[src/rtl/mem_port_arbiter.sv]
// Arbitrates the single external memory port between instruction fetch and data access.
// Data has priority, but a streak limit guarantees fetch a grant while both are pending.
module mem_port_arbiter #(
  parameter int ADDR_W      = 64,
  parameter int DATA_W      = 64,
  parameter int TIMEOUT     = 256,
  parameter int DSTREAK_MAX = 4
) (
  input  logic                  clk,
  input  logic                  rst,
  input  logic                  if_req,
  input  logic [ADDR_W-1:0]     if_addr,
  output logic                  if_ready,
  output logic [DATA_W-1:0]     if_rdata,
  output logic                  if_err,
  input  logic                  d_req,
  input  logic                  d_rw,
  input  logic [ADDR_W-1:0]     d_addr,
  input  logic [DATA_W-1:0]     d_wdata,
  input  logic [DATA_W/8-1:0]   d_be,
  output logic                  d_ready,
  output logic [DATA_W-1:0]     d_rdata,
  output logic                  d_err,
  output logic                  bus_req,
  output logic                  bus_we,
  output logic [ADDR_W-1:0]     bus_addr,
  output logic [DATA_W-1:0]     bus_wdata,
  output logic [DATA_W/8-1:0]   bus_be,
  input  logic                  bus_ack,
  input  logic [DATA_W-1:0]     bus_rdata,
  output logic                  busy
);

  localparam int BE_W = DATA_W / 8;
  localparam int TW   = $clog2(TIMEOUT);
  localparam int SW   = $clog2(DSTREAK_MAX + 1);
  localparam logic [TW-1:0] T_LAST = TW'(TIMEOUT - 1);
  localparam logic [SW-1:0] S_MAX  = SW'(DSTREAK_MAX);

  typedef enum logic [1:0] {IDLE, BUSY, RESP} state_t;

  state_t              state, state_nx;
  logic                owner_d, owner_d_nx;
  logic [SW-1:0]       streak, streak_nx;
  logic [TW-1:0]       tcnt, tcnt_nx;
  logic                bus_req_nx, bus_we_nx, busy_nx;
  logic [ADDR_W-1:0]   bus_addr_nx;
  logic [DATA_W-1:0]   bus_wdata_nx;
  logic [BE_W-1:0]     bus_be_nx;
  logic                if_ready_nx, if_err_nx, d_ready_nx, d_err_nx;
  logic [DATA_W-1:0]   if_rdata_nx, d_rdata_nx, cap_rdata;

  // Writes never return data, even if the bus drives something on ack
  assign cap_rdata = bus_we ? '0 : bus_rdata;

  always_ff @(posedge clk or negedge rst) begin
    if (!rst) begin
      state     <= IDLE;
      owner_d   <= 1'b0;
      streak    <= '0;
      tcnt      <= '0;
      bus_req   <= 1'b0;
      bus_we    <= 1'b0;
      bus_addr  <= '0;
      bus_wdata <= '0;
      bus_be    <= '0;
      if_ready  <= 1'b0;
      if_err    <= 1'b0;
      if_rdata  <= '0;
      d_ready   <= 1'b0;
      d_err     <= 1'b0;
      d_rdata   <= '0;
      busy      <= 1'b0;
    end else begin
      state     <= state_nx;
      owner_d   <= owner_d_nx;
      streak    <= streak_nx;
      tcnt      <= tcnt_nx;
      bus_req   <= bus_req_nx;
      bus_we    <= bus_we_nx;
      bus_addr  <= bus_addr_nx;
      bus_wdata <= bus_wdata_nx;
      bus_be    <= bus_be_nx;
      if_ready  <= if_ready_nx;
      if_err    <= if_err_nx;
      if_rdata  <= if_rdata_nx;
      d_ready   <= d_ready_nx;
      d_err     <= d_err_nx;
      d_rdata   <= d_rdata_nx;
      busy      <= busy_nx;
    end
  end

  // Response outputs default to 0 so they only live for the single RESP cycle
  always_comb begin
    state_nx     = state;
    owner_d_nx   = owner_d;
    streak_nx    = streak;
    tcnt_nx      = tcnt;
    bus_req_nx   = bus_req;
    bus_we_nx    = bus_we;
    bus_addr_nx  = bus_addr;
    bus_wdata_nx = bus_wdata;
    bus_be_nx    = bus_be;
    if_ready_nx  = 1'b0;
    if_err_nx    = 1'b0;
    if_rdata_nx  = '0;
    d_ready_nx   = 1'b0;
    d_err_nx     = 1'b0;
    d_rdata_nx   = '0;

    case (state)
      IDLE: begin
        if (d_req && (!if_req || streak < S_MAX)) begin
          owner_d_nx = 1'b1;
          streak_nx  = if_req ? streak + 1'b1 : '0;
          if (d_rw && d_be == '0) begin
            state_nx   = RESP;
            d_ready_nx = 1'b1;
          end else begin
            state_nx     = BUSY;
            tcnt_nx      = '0;
            bus_req_nx   = 1'b1;
            bus_we_nx    = d_rw;
            bus_addr_nx  = d_addr;
            bus_wdata_nx = d_rw ? d_wdata : '0;
            bus_be_nx    = d_rw ? d_be : '1;
          end
        end else if (if_req) begin
          owner_d_nx   = 1'b0;
          streak_nx    = '0;
          state_nx     = BUSY;
          tcnt_nx      = '0;
          bus_req_nx   = 1'b1;
          bus_we_nx    = 1'b0;
          bus_addr_nx  = if_addr;
          bus_wdata_nx = '0;
          bus_be_nx    = '1;
        end
      end
      BUSY: begin
        // Ack is checked first so it wins over a coincident timeout
        if (bus_ack) begin
          bus_req_nx = 1'b0;
          state_nx   = RESP;
          if (owner_d) begin
            d_ready_nx = 1'b1;
            d_rdata_nx = cap_rdata;
          end else begin
            if_ready_nx = 1'b1;
            if_rdata_nx = cap_rdata;
          end
        end else if (tcnt == T_LAST) begin
          bus_req_nx = 1'b0;
          state_nx   = RESP;
          if (owner_d) begin
            d_ready_nx = 1'b1;
            d_err_nx   = 1'b1;
          end else begin
            if_ready_nx = 1'b1;
            if_err_nx   = 1'b1;
          end
        end else begin
          tcnt_nx = tcnt + 1'b1;
        end
      end
      RESP:    state_nx = IDLE;
      default: state_nx = IDLE;
    endcase

    busy_nx = (state_nx != IDLE);
  end

endmodule
[config.mk]
export PLATFORM = asap7
export DESIGN_NAME = mem_port_arbiter
export DESIGN_NICKNAME = d
export VERILOG_FILES = /design/src/rtl/mem_port_arbiter.sv
export SDC_FILE = /design/constraint.sdc
export NUM_CORES = 1
export LEC_CHECK = 0
export ABC_AREA = 1
export BUFFER_PORTS_ARGS = -buffer_cell BUFx2_ASAP7_75t_R
export CORE_ASPECT_RATIO = 0.9
export CORE_MARGIN = 1
export CORE_UTILIZATION = 25
export CORNER = TC
export DETAILED_ROUTE_END_ITERATION = 10
export PLACE_DENSITY = 0.55
export SKIP_CTS_REPAIR_TIMING = 1
export SLEW_MARGIN = 20
export SYNTH_ARGS = -nofsm -noshare
export SYNTH_HDL_FRONTEND = slang
export SYNTH_SLANG_ARGS = --single-unit
[constraint.sdc]
# times in ps, capacitances in fF
create_clock -name clk -period 370 [get_ports clk]
set_clock_uncertainty 20 [all_clocks]
set_input_delay 37 -clock clk [delete_from_list [all_inputs] [get_ports clk]]
set_output_delay 37 -clock clk [all_outputs]
set_load 2 [all_outputs]
Word-level counts from Yosys, hierarchy flattened. Index checks and enable logic that the tools add are counted.

Add/sub/neg operators: 2. Muxes and demuxes: 57. Equality and inequality tests: 8. $lt $le $gt $ge: 1. Reduce and logical (&&, ||, !) cells: 13.

Operator list (number): 2-to-1 mux 64 bit (14); 2-to-1 mux 8 bit (9); 2-to-1 mux 1 bit (22); one-hot mux 8 bit (2 select lines) (1); 2-to-1 mux 2 bit (5); 2-to-1 mux 3 bit (3); != test 3 bit (second input constant) (3); adder 8 x 1 -> 8 bit (second input constant) (1); equality test 8 bit (second input constant) (1); zero test 8 bit (1); != test 2 bit (second input constant) (3); nonzero test 2 bit (3); AND reduction 5 bit (1); one-hot mux 1 bit (2 select lines) (2); one-hot mux 2 bit (2 select lines) (1); AND reduction 4 bit (1); adder 3 x 1 -> 3 bit (second input constant) (1); less-than comparator 3 bit (second input constant) (1); AND reduction 3 bit (1); equality test 2 x 1 -> 1 bit (second input constant) (1); logical AND 1 bit (2); zero test 2 bit (1); AND reduction 2 bit (1); zero test 1 bit (1); logical OR 1 bit (1).

Output and inout port bits: 271. Word-level logic and storage cells: 97. Bits of input ports: 270. Flip-flop bits (word level): 285.

Logic depth before layout (Yosys ltp). Gate-level depths: netlist of the first run.

Depth in word-level cells: 6. Depth in mapped cells: 9. Depth with buffers taken out: 8.

Least setup slack after synthesis of the first run. Ideal clock, no wire load.

Kind: register to register. Start: register state[0]. End: register bus_wdata[55]. Setup time: 28.3 ps. Clock period less this slack: 299.1 ps. Path slack: 70.9 ps. Stages on the path, launching flop included: 8. Arrival time: 250.8 ps. Path buffers: 2. Required time: 321.7 ps. Path through: DFFASRHQNx1 > NAND2x1 > NOR2x1 > NAND2x2 > INVx2 > BUFx6f > BUFx4f > OAI22x1.

Longest elaborated chain between the ends: 2.

RTL lines: from (decl) (line 42) `state_t state, state_nx;`; from (signal assigned) (line 75) `state <= state_nx;`; zero test 2 bit (line 112) `case (state)`; AND reduction 3 bit (no line); to (signal assigned) (line 82) `bus_wdata <= bus_wdata_nx;`; to (decl) (line 27) `output logic [DATA_W-1:0] bus_wdata,`.

No other way between the ends. A chain may end at the register's enable or synchronous reset.

Worst setup path after layout of the first run.
Start: register state[0]. End: register bus_addr[37].

Longest elaborated chain between the ends: 2.

RTL lines: zero test 2 bit (line 112); AND reduction 3 bit (no line); to (signal assigned) (line 81) `bus_addr <= bus_addr_nx;`; to (decl) (line 26) `output logic [ADDR_W-1:0] bus_addr,`.

No other way between the ends.

==> out/results.tsv, run 1 <==
metric	value	unit
status	finished, violations left	
violations	hold timing	
diodes	0	
row_count	94	
synth_area_leaders	DFFASRHQNx1, INVx1, AND3x1	
drv_cap	0	
synth.distinct_cells	27	
syn_area_per_cell	0.145	sq um
syn2layout_area_growth	53.9	%
wl_m4	637	microns
power.density	12700	nW/um^2
die_w	30.5	microns
place_inst	2282	
p_leak	206	nW
initial_utilization	25.3	%
wl_m3	2640	microns
cts_root_buf	BUFx8	
die_y	27.6	microns
grt_pass1_vias	13294	
worst_pin_slew	195	ps
instances_no_fill	2778	
rsz0062_at_grt	false	
cts.clk_slew.worst_paths	18	ps
swShare	37.3	%
design.core.area	722	sq um
drc	0	
switchingPower	1.33	mW
cp-end-kind	flip-flop	
crit_type	reg -> reg	
critPathLaunchType	flip-flop	
power	3.57	mW
clk_path_buf_depth	3	
slew_headroom	38.9	%
fin_area	281	sq um
drv_slew	0	
syn_area	183	sq um
path_max_fanout	71	
comb_power_share	45.8	%
yosys.area.top_type	DFFASRHQNx1	
vias	15883	
fmax	2810	MHz
hold_viol	144	
clock_latency	90	ps
drt_iter0_drc	289	
pwr-share-seq	34.5	%
drt-pass1-iter-count	4	
grt_max_degree	72	
drive_gt1_share	49.6	%
synth-seq-cells	285	
yosysWarnings	1	
place_congestion	0.570	
numPortBuffers	540	
grtUsageTotal	7.08	%
cts_made_buffers	18	
pwr-share-clk	19.7	%
cts.sinks	285	
final_util	38.9	%
htree_levels	1	
final_antenna_net_count	0	
setup_ws	14.6	ps
netlist_instances	1256	
crit_required	417	ps
dp_slack	41.2	ps
pin_count	541	
worstPathArrival	403	ps
fin_nets	2800	
power.internal	2.24	mW
finalSetupViolCount	0	
synth_ff_type	DFFASRHQNx1	
tns	0	ps
synthTopCellsByCount	INVx1, DFFASRHQNx1, AND3x1, AND2x2, AO21x1	
ir_drop	0.00362	V
dpl.hpwl	4030	microns
fin_crit	355	ps
die_area	843	sq um
async_flop_share	100	%
yosysMostFrequentCell	INVx1	
fin_crit_sh	96.1	%
viasPerCell	5.72	
fin_hold_ws	-54.4	ps
cts_tree	done	
overflow	0	
wl_per_cell	2.00	microns
wl_m2	1950	microns
synth_top_area_share	59.1	%
routed_wl	5560	microns
grt_pass1_wl	7580	microns
place_area	240	sq um
synth-seq-area-share	59.1	%
hold_class	in -> reg	
[power groups by stage]
stage / combinational, mW / sequential (mW) / clock, mW
6_report: 1.64 / 1.23 / 0.705
3_3_place_gp: 1.49 / 1.25 / 0
5_1_grt: 1.72 / 1.24 / 0.745
3_5_place_dp: 1.50 / 1.25 / 0
2_1_floorplan: 1.03 / 1.22 / 0
4_1_cts: 1.50 / 1.23 / 0.719
[cell usage in the layout, fill, tap and decap left out, drive strengths merged]
cell type / instances
NAND3: 4
AOI21: 3
DFFASRHQN: 285
INV: 366
CKINVDC: 1
OR3: 1
OAI21: 15
AO21: 134
OAI22: 64
OA21: 9
AND3: 133
OR2: 1
XOR2: 3
TIEHI: 285
NAND2: 23
AO32: 1
OR4: 1
NOR2: 17
AND2: 131
AND4: 2
BUF: 1063
[metal layers]
metal / part of all wire [%] / vias to the layer above / global-route usage [%]
M7: 0 / - / 0
M6: 0 / 0 / 0
M2: 35 / 8457 / 15.2
M4: 11 / 321 / 3.61
M3: 47 / 1057 / 13.4
M5: 6.0 / 0 / 2.70
M1: - / 6048 / -
[layout make-up]
class / count / area, sq um
Tie cell: 285 / 12.5
Tap cell: 236 / 6.88
Clock inverter: 9 / 1.05
Inverter: 358 / 15.7
Multi-Input combinational cell: 542 / 53.1
Timing Repair Buffer: 1040 / 77.6
Clock buffer: 23 / 6.18
Sequential cell: 285 / 108
Fill cell: 3490 / 441
[worst paths after layout]
check,from,endpoint,slack [ps],cells past startpoint
hold reg to reg,bus_wdata[21]$_DFFE_PN0P_,bus_wdata[21]$_DFFE_PN0P_,37,1
setup / recovery,state[0]$_DFF_PN0_,bus_addr[37]$_DFFE_PN0P_,15,6
max in group asynchronous,rst,d_rdata[62]$_DFF_PN0_,264,5
hold / removal,d_wdata[33],bus_wdata[33]$_DFFE_PN0P_,-54,3
min in group asynchronous,rst,bus_addr[29]$_DFFE_PN0P_,6,5
setup reg to reg,state[0]$_DFF_PN0_,bus_addr[37]$_DFFE_PN0P_,15,6
[critical path, cell delays in order, from the launching register on]
cell and delay [ps]:
DFFASRHQNx1 74, NAND2x1 40, NOR2x1 32, NAND2x2 26, BUFx6f 36, AND2x2 43
AO21x2 17
[registers in the layout (all words and copies together) (netlist names), 2 cells and up]
register / count
bus_addr: 64
bus_be: 8
bus_wdata: 64
d_rdata: 64
if_rdata: 64
state: 2
streak: 3
tcnt: 8
[cells by family after synthesis]
family | share of synthesized area [%]
other cells | 0.0239
buf+inv | 11.8
compound gates | 13.6
flops | 59.1
xor+xnor | 0.263
simple gates | 15.3
Note: power is estimated with default switching activity, not from simulation.
==> inputs of run 2 (changes only) <==
--- a/config.mk
+++ b/config.mk
@@ -8,7 +8,7 @@
 export ABC_AREA = 1
 export BUFFER_PORTS_ARGS = -buffer_cell BUFx2_ASAP7_75t_R
 export CORE_ASPECT_RATIO = 0.9
-export CORE_MARGIN = 1
+export CORE_MARGIN = 1.5
 export CORE_UTILIZATION = 25
 export CORNER = TC
 export DETAILED_ROUTE_END_ITERATION = 10
==> constraint.sdc (replaced) <==
# times in ps, capacitances in fF
create_clock -name clk -period 370 [get_ports clk]
set_clock_uncertainty 20 [all_clocks]
set_input_delay 37 -clock clk [delete_from_list [all_inputs] [get_ports clk]]
set_output_delay 37 -clock clk [all_outputs]
set_load 10 [all_outputs]
==> run 2 against run 1 <==
- the flow still finishes with violations (hold timing)
- maximum frequency is 2.3% lower
- design area hardly changed
- worst setup slack worse by 8.3 ps
- global-route usage is 0.17 points lower
- largest cell class unchanged
- highest routed layer is now M6
==> out/results.tsv, run 2 (synthesis gave the netlist of run 1 again) <==
metric	value	unit	change
power.density	15500	nW/um^2	+22%
layout.cells.most_common_list	BUFx2, INVx1, DFFASRHQNx1, TIEHIx1, AND3x1		
dpl.hpwl	4310	microns	+6.9%
design.core.area	722	sq um	unchanged
critPathLaunchType	flip-flop		
die_w	31.5	microns	+3.3%
cp-end-kind	flip-flop		
cts.clk_slew.worst_paths	16	ps	about the same
violations	hold timing		
diodes	0		unchanged
final_antenna_net_count	0		unchanged
grtUsageTotal	6.90	%	-0.17 points
drc	0		unchanged
vias	16063		+1.1%
place_area	241	sq um	+0.29%
drive_gt1_share	49.8	%	+0.14 points
tns	0	ps	unchanged
wl_m3	2700	microns	+2.4%
overflow	0		unchanged
drv_cap	0		unchanged
fin_crit	364	ps	+8.32 ps
syn2layout_area_growth	54.0	%	about the same
dp_slack	36.8	ps	-4.40 ps
worst_pin_slew	193	ps	-1.90 ps
comb_power_share	56.5	%	+11 points
fillCellCount	3490		unchanged
cts_root_buf	BUFx8		
seq_area	108	sq um	unchanged
cts_made_buffers	17		-1
hold_class	in -> reg		
path_max_fanout	71		unchanged
hold_viol	140		-2.8%
place_inst	2288		+0.26%
initial_utilization	25.3	%	unchanged
wl_per_cell	2.10	microns	+4.8%
fin_crit_sh	98.3	%	+2.2 points
wl_m4	705	microns	+11%
setup_ws	6.28	ps	-8.32 ps
pin_count	541		unchanged
switchingPower	2.12	mW	+59%
p_leak	207	nW	+0.42%
place_congestion	0.563		-1.3%
row_count	94		unchanged
cts.sinks	285		unchanged
status	finished, violations left		
clock_latency	87	ps	-3 ps
grt_pass1_wl	7920	microns	+4.5%
finalSetupViolCount	0		unchanged
wl_m2	2010	microns	+3.1%
grt_pass1_vias	13136		-1.2%
rsz0062_at_grt	false		
slew_headroom	39.5	%	+0.59 points
drt_iter0_drc	258		-11%
die_y	28.6	microns	+3.6%
multi_input_area	53.2	sq um	+0.11%
routed_wl	5840	microns	+5.0%
cts_tree	done		
die_area	902	sq um	+7.0%
viasPerCell	5.77		+0.95%
crit_required	427	ps	+10 ps
ir_drop	0.00465	V	+29%
fin_nets	2807		+0.25%
worstPathArrival	421	ps	+18 ps
clk_path_buf_depth	3		unchanged
pwr-share-clk	15.4	%	-4.3 points
power.internal	2.25	mW	+0.37%
instances_no_fill	2783		+0.18%
layout_commonest_cell	BUFx2		
swShare	48.6	%	+11 points
fin_area	281	sq um	about the same
fin_hold_ws	-52.1	ps	+2.32 ps
pwr-share-seq	28.0	%	-6.5 points
numPortBuffers	540		unchanged
crit_type	reg -> reg		
grt_max_degree	73		+1.4%
drv_slew	0		unchanged
drt-pass1-iter-count	4		unchanged
htree_levels	1		unchanged
fmax	2750	MHz	-2.3%
==> run 2: critical path: stages, from the launching register on <==
cell	delay, ps
DFFASRHQNx1	68
OAI21x1	32
NOR2x2	25
NAND2x2	24
NAND2x2	17
BUFx6f	30
AND2x2	53
AO21x2	26
==> run 2: per-layer routing <==
| metal | GRT usage (%) | share of wire (%) |
|---|---|---|
| M2 | 14.7 | 34 |
| M3 | 12.8 | 46 |
| M4 | 3.73 | 12 |
| M5 | 2.99 | 7.1 |
| M6 | 0.0337 | 0.051 |
| M7 | 0 | 0 |
==> run 2: final timing paths <==
kind	slack (ps)	endpoint	cells after the start	start
worst max-delay path	6	bus_addr[35]$_DFFE_PN0P_	7	streak[2]$_DFFE_PN0P_
worst min-delay path	-52	bus_wdata[1]$_DFFE_PN0P_	3	d_wdata[1]
worst max register to register	6	bus_addr[35]$_DFFE_PN0P_	7	streak[2]$_DFFE_PN0P_
worst min register to register	37	bus_be[3]$_DFFE_PN0P_	1	bus_be[3]$_DFFE_PN0P_
max in group asynchronous	265	d_rdata[0]$_DFF_PN0_	5	rst
min in group asynchronous	12	d_rdata[36]$_DFF_PN0_	5	rst
==> run 2: per-stage QoR <==
step | power (mW) | util, % | hold slack, ps
finish | 4.37 | 39.0 | -52.1
global route | 4.51 | 39.0 | -57.0
CTS | 4.23 | 34.2 | -67.7
detailed placement | 3.55 | 33.3 | 33.2
global placement | 3.55 | 33.3 | 33.5
floorplan | 3.05 | - | -4.16
==> run 2: cell type report <==
cell class	instances	area share (%)
timing repair buffer	1048	27.9
tap	236	2.45
clock inverter	6	0.187
clock buffer	23	2.15
multi-input combinational	542	18.9
sequential	285	38.4
tie	285	4.43
inverter	358	5.59
==> run 2: power groups by stage <==
stage          clock network, mW  registers [mW]  logic [mW]
3_5_place_dp                   0            1.24        2.31
2_1_floorplan                  0            1.22        1.83
6_report                   0.675            1.23        2.47
5_1_grt                    0.712            1.24        2.56
4_1_cts                    0.688            1.22        2.32
3_3_place_gp                   0            1.24        2.31
==> inputs of run 3 (changes only) <==
--- a/config.mk
+++ b/config.mk
@@ -6,13 +6,13 @@
 export NUM_CORES = 1
 export LEC_CHECK = 0
 export ABC_AREA = 1
-export BUFFER_PORTS_ARGS = -buffer_cell BUFx2_ASAP7_75t_R
 export CORE_ASPECT_RATIO = 0.9
 export CORE_MARGIN = 1.5
-export CORE_UTILIZATION = 25
+export CORE_UTILIZATION = 45
 export CORNER = TC
 export DETAILED_ROUTE_END_ITERATION = 10
-export PLACE_DENSITY = 0.55
+export DONT_BUFFER_PORTS = 1
+export PLACE_DENSITY = 0.7
 export SKIP_CTS_REPAIR_TIMING = 1
 export SLEW_MARGIN = 20
 export SYNTH_ARGS = -nofsm -noshare
==> run 3 against run 2 <==
- the run ends with hold timing, setup timing unresolved
- design area decreased by 18%
- flip-flop and latch count did not move
- non-clock buffer count decreased by 679
==> out/results.tsv, run 3 (synthesis gave the netlist of run 1 again) <==
metric	value	unit	change
die_w	24.2	microns	-23%
layout.cells.most_common_list	INVx1, BUFx2, DFFASRHQNx1, TIEHIx1, AND3x1		
initial_utilization	45.6	%	+20 points
violations	hold timing, setup timing		
instances_no_fill	2036		-27%
p_leak	153	nW	-26%
drv_cap	0		unchanged
worstHoldStart	bus_rdata[31]		
worst_hold_path.num_cells	1		-2
crit_type	reg -> reg		
vias	13666		-15%
clock_latency	95	ps	+9 ps
hold_class	in -> reg		
worstPathArrival	430	ps	+9 ps
syn2layout_area_growth	26.4	%	
cts.clk_slew.worst_paths	15	ps	about the same
fin_crit_sh	101	%	+2.6 points
routed_wl	5010	microns	-14%
rsz0062_at_grt	false		
final_util	57.6	%	+19 points
dpl.hpwl	3470	microns	-20%
reg2reg_depth	6		-1
fin_nets	2146		-24%
cts_root_buf	BUFx4		
tns	-38.8	ps	-38.8 ps
cts_made_buffers	35		+18
crit_start	state[0]$_DFF_PN0_		
max_stage_delay	73	ps	+5 ps
overflow	0		unchanged
final_antenna_net_count	0		unchanged
power	4.00	mW	-8.4%
ir_drop	0.00629	V	+35%
timing.rr.start	state[0]$_DFF_PN0_		
cp-end-kind	flip-flop		
viasPerCell	6.71		+16%
grt_max_degree	286		+290%
hold_viol	285		+100%
drc	0		unchanged
cts.sinks	285		unchanged
design.core.area	401	sq um	-44%
place_inst	1636		-28%
fin_hold_ws	-81.2	ps	-29.1 ps
htree_levels	2		+1
grt_pass1_wl	6470	microns	-18%
finalSetupViolCount	19		+19
place_congestion	0.581		+3.1%
drive_gt1_share	32.5	%	-17 points
drt_iter0_drc	382		+48%
crit_required	426	ps	about the same
pin_count	541		unchanged
dp_slack	28.2	ps	-8.54 ps
slowest_stage	DFFASRHQNx1		
row_count	70		-26%
clk_path_buf_depth	3		unchanged
setup_ws	-3.47	ps	-9.75 ps
die_y	22.1	microns	-23%
numPortBuffers	0		-100%
critPathLaunchType	flip-flop		
place_area	197	sq um	-18%
grt_pass1_vias	10957		-17%
fmax	2680	MHz	-2.6%
power.density	17300	nW/um^2	+12%
fin_area	231	sq um	-18%
worst_pin_slew	243	ps	+49.4 ps
drv_slew	0		unchanged
drt-pass1-iter-count	4		unchanged
cts_tree	done		
wl_per_cell	2.46	microns	+17%
diodes	0		unchanged
slew_headroom	24.1	%	-15 points
path_cells	NAND2x1 -> NOR2x1 -> NAND2x2 -> BUFx6f -> AND2x2 -> AO21x2		
layout_commonest_cell	INVx1		
fin_crit	373	ps	+9.75 ps
grtUsageTotal	9.62	%	+2.7 points
path_max_fanout	71		unchanged
status	finished, violations left		
die_area	536	sq um	-41%
==> run 3: cell count changes in the layout (fill, tap and decap cells not counted), sizes merged <==
cell	change
BUF	-646
INV	-5
==> run 3: per-layer routing <==
layer / up-vias / track usage, % / routed length (microns)
M1: 4748 / - / -
M5: 2 / 5.61 / 424
M7: - / 0 / 0
M6: 0 / 0 / 0
M2: 7131 / 18.3 / 1430
M3: 1409 / 17.0 / 2310
M4: 376 / 7.38 / 839
==> run 3: area by class of cell <==
type / instances / area [sq um]
clock buffer: 56 / 8.09
multi-input combinational: 542 / 53.1
fill: 1773 / 170
timing repair buffer: 369 / 29.3
clock inverter: 1 / 0.0729
tie: 285 / 12.5
inverter: 358 / 15.7
tap: 140 / 4.08
sequential: 285 / 108
==> run 3: final timing paths <==
check                                             to  slack [ps]
max reg2reg                 bus_addr[37]$_DFFE_PN0P_          -3
max                         bus_addr[37]$_DFFE_PN0P_          -3
min in group asynchronous      d_rdata[57]$_DFF_PN0_          16
min                            d_rdata[31]$_DFF_PN0_         -81
min reg2reg                bus_wdata[37]$_DFFE_PN0P_          37
max in group asynchronous   bus_addr[33]$_DFFE_PN0P_         180
==> run 3: power breakdown <==
group | leakage, nW | switching [mW] | total [mW] | internal [mW]
clock | 10.7 | 0.312 | 0.717 | 0.405
combinational | 99.0 | 1.55 | 2.06 | 0.507
sequential | 43.8 | 0.141 | 1.23 | 1.09
==> run 3: critical path, delay by kind of cell (launching register included) <==
kind,cells,cell delay (ps)
flops,1,73
compound gates,1,18
simple gates,4,145
buf+inv,1,32
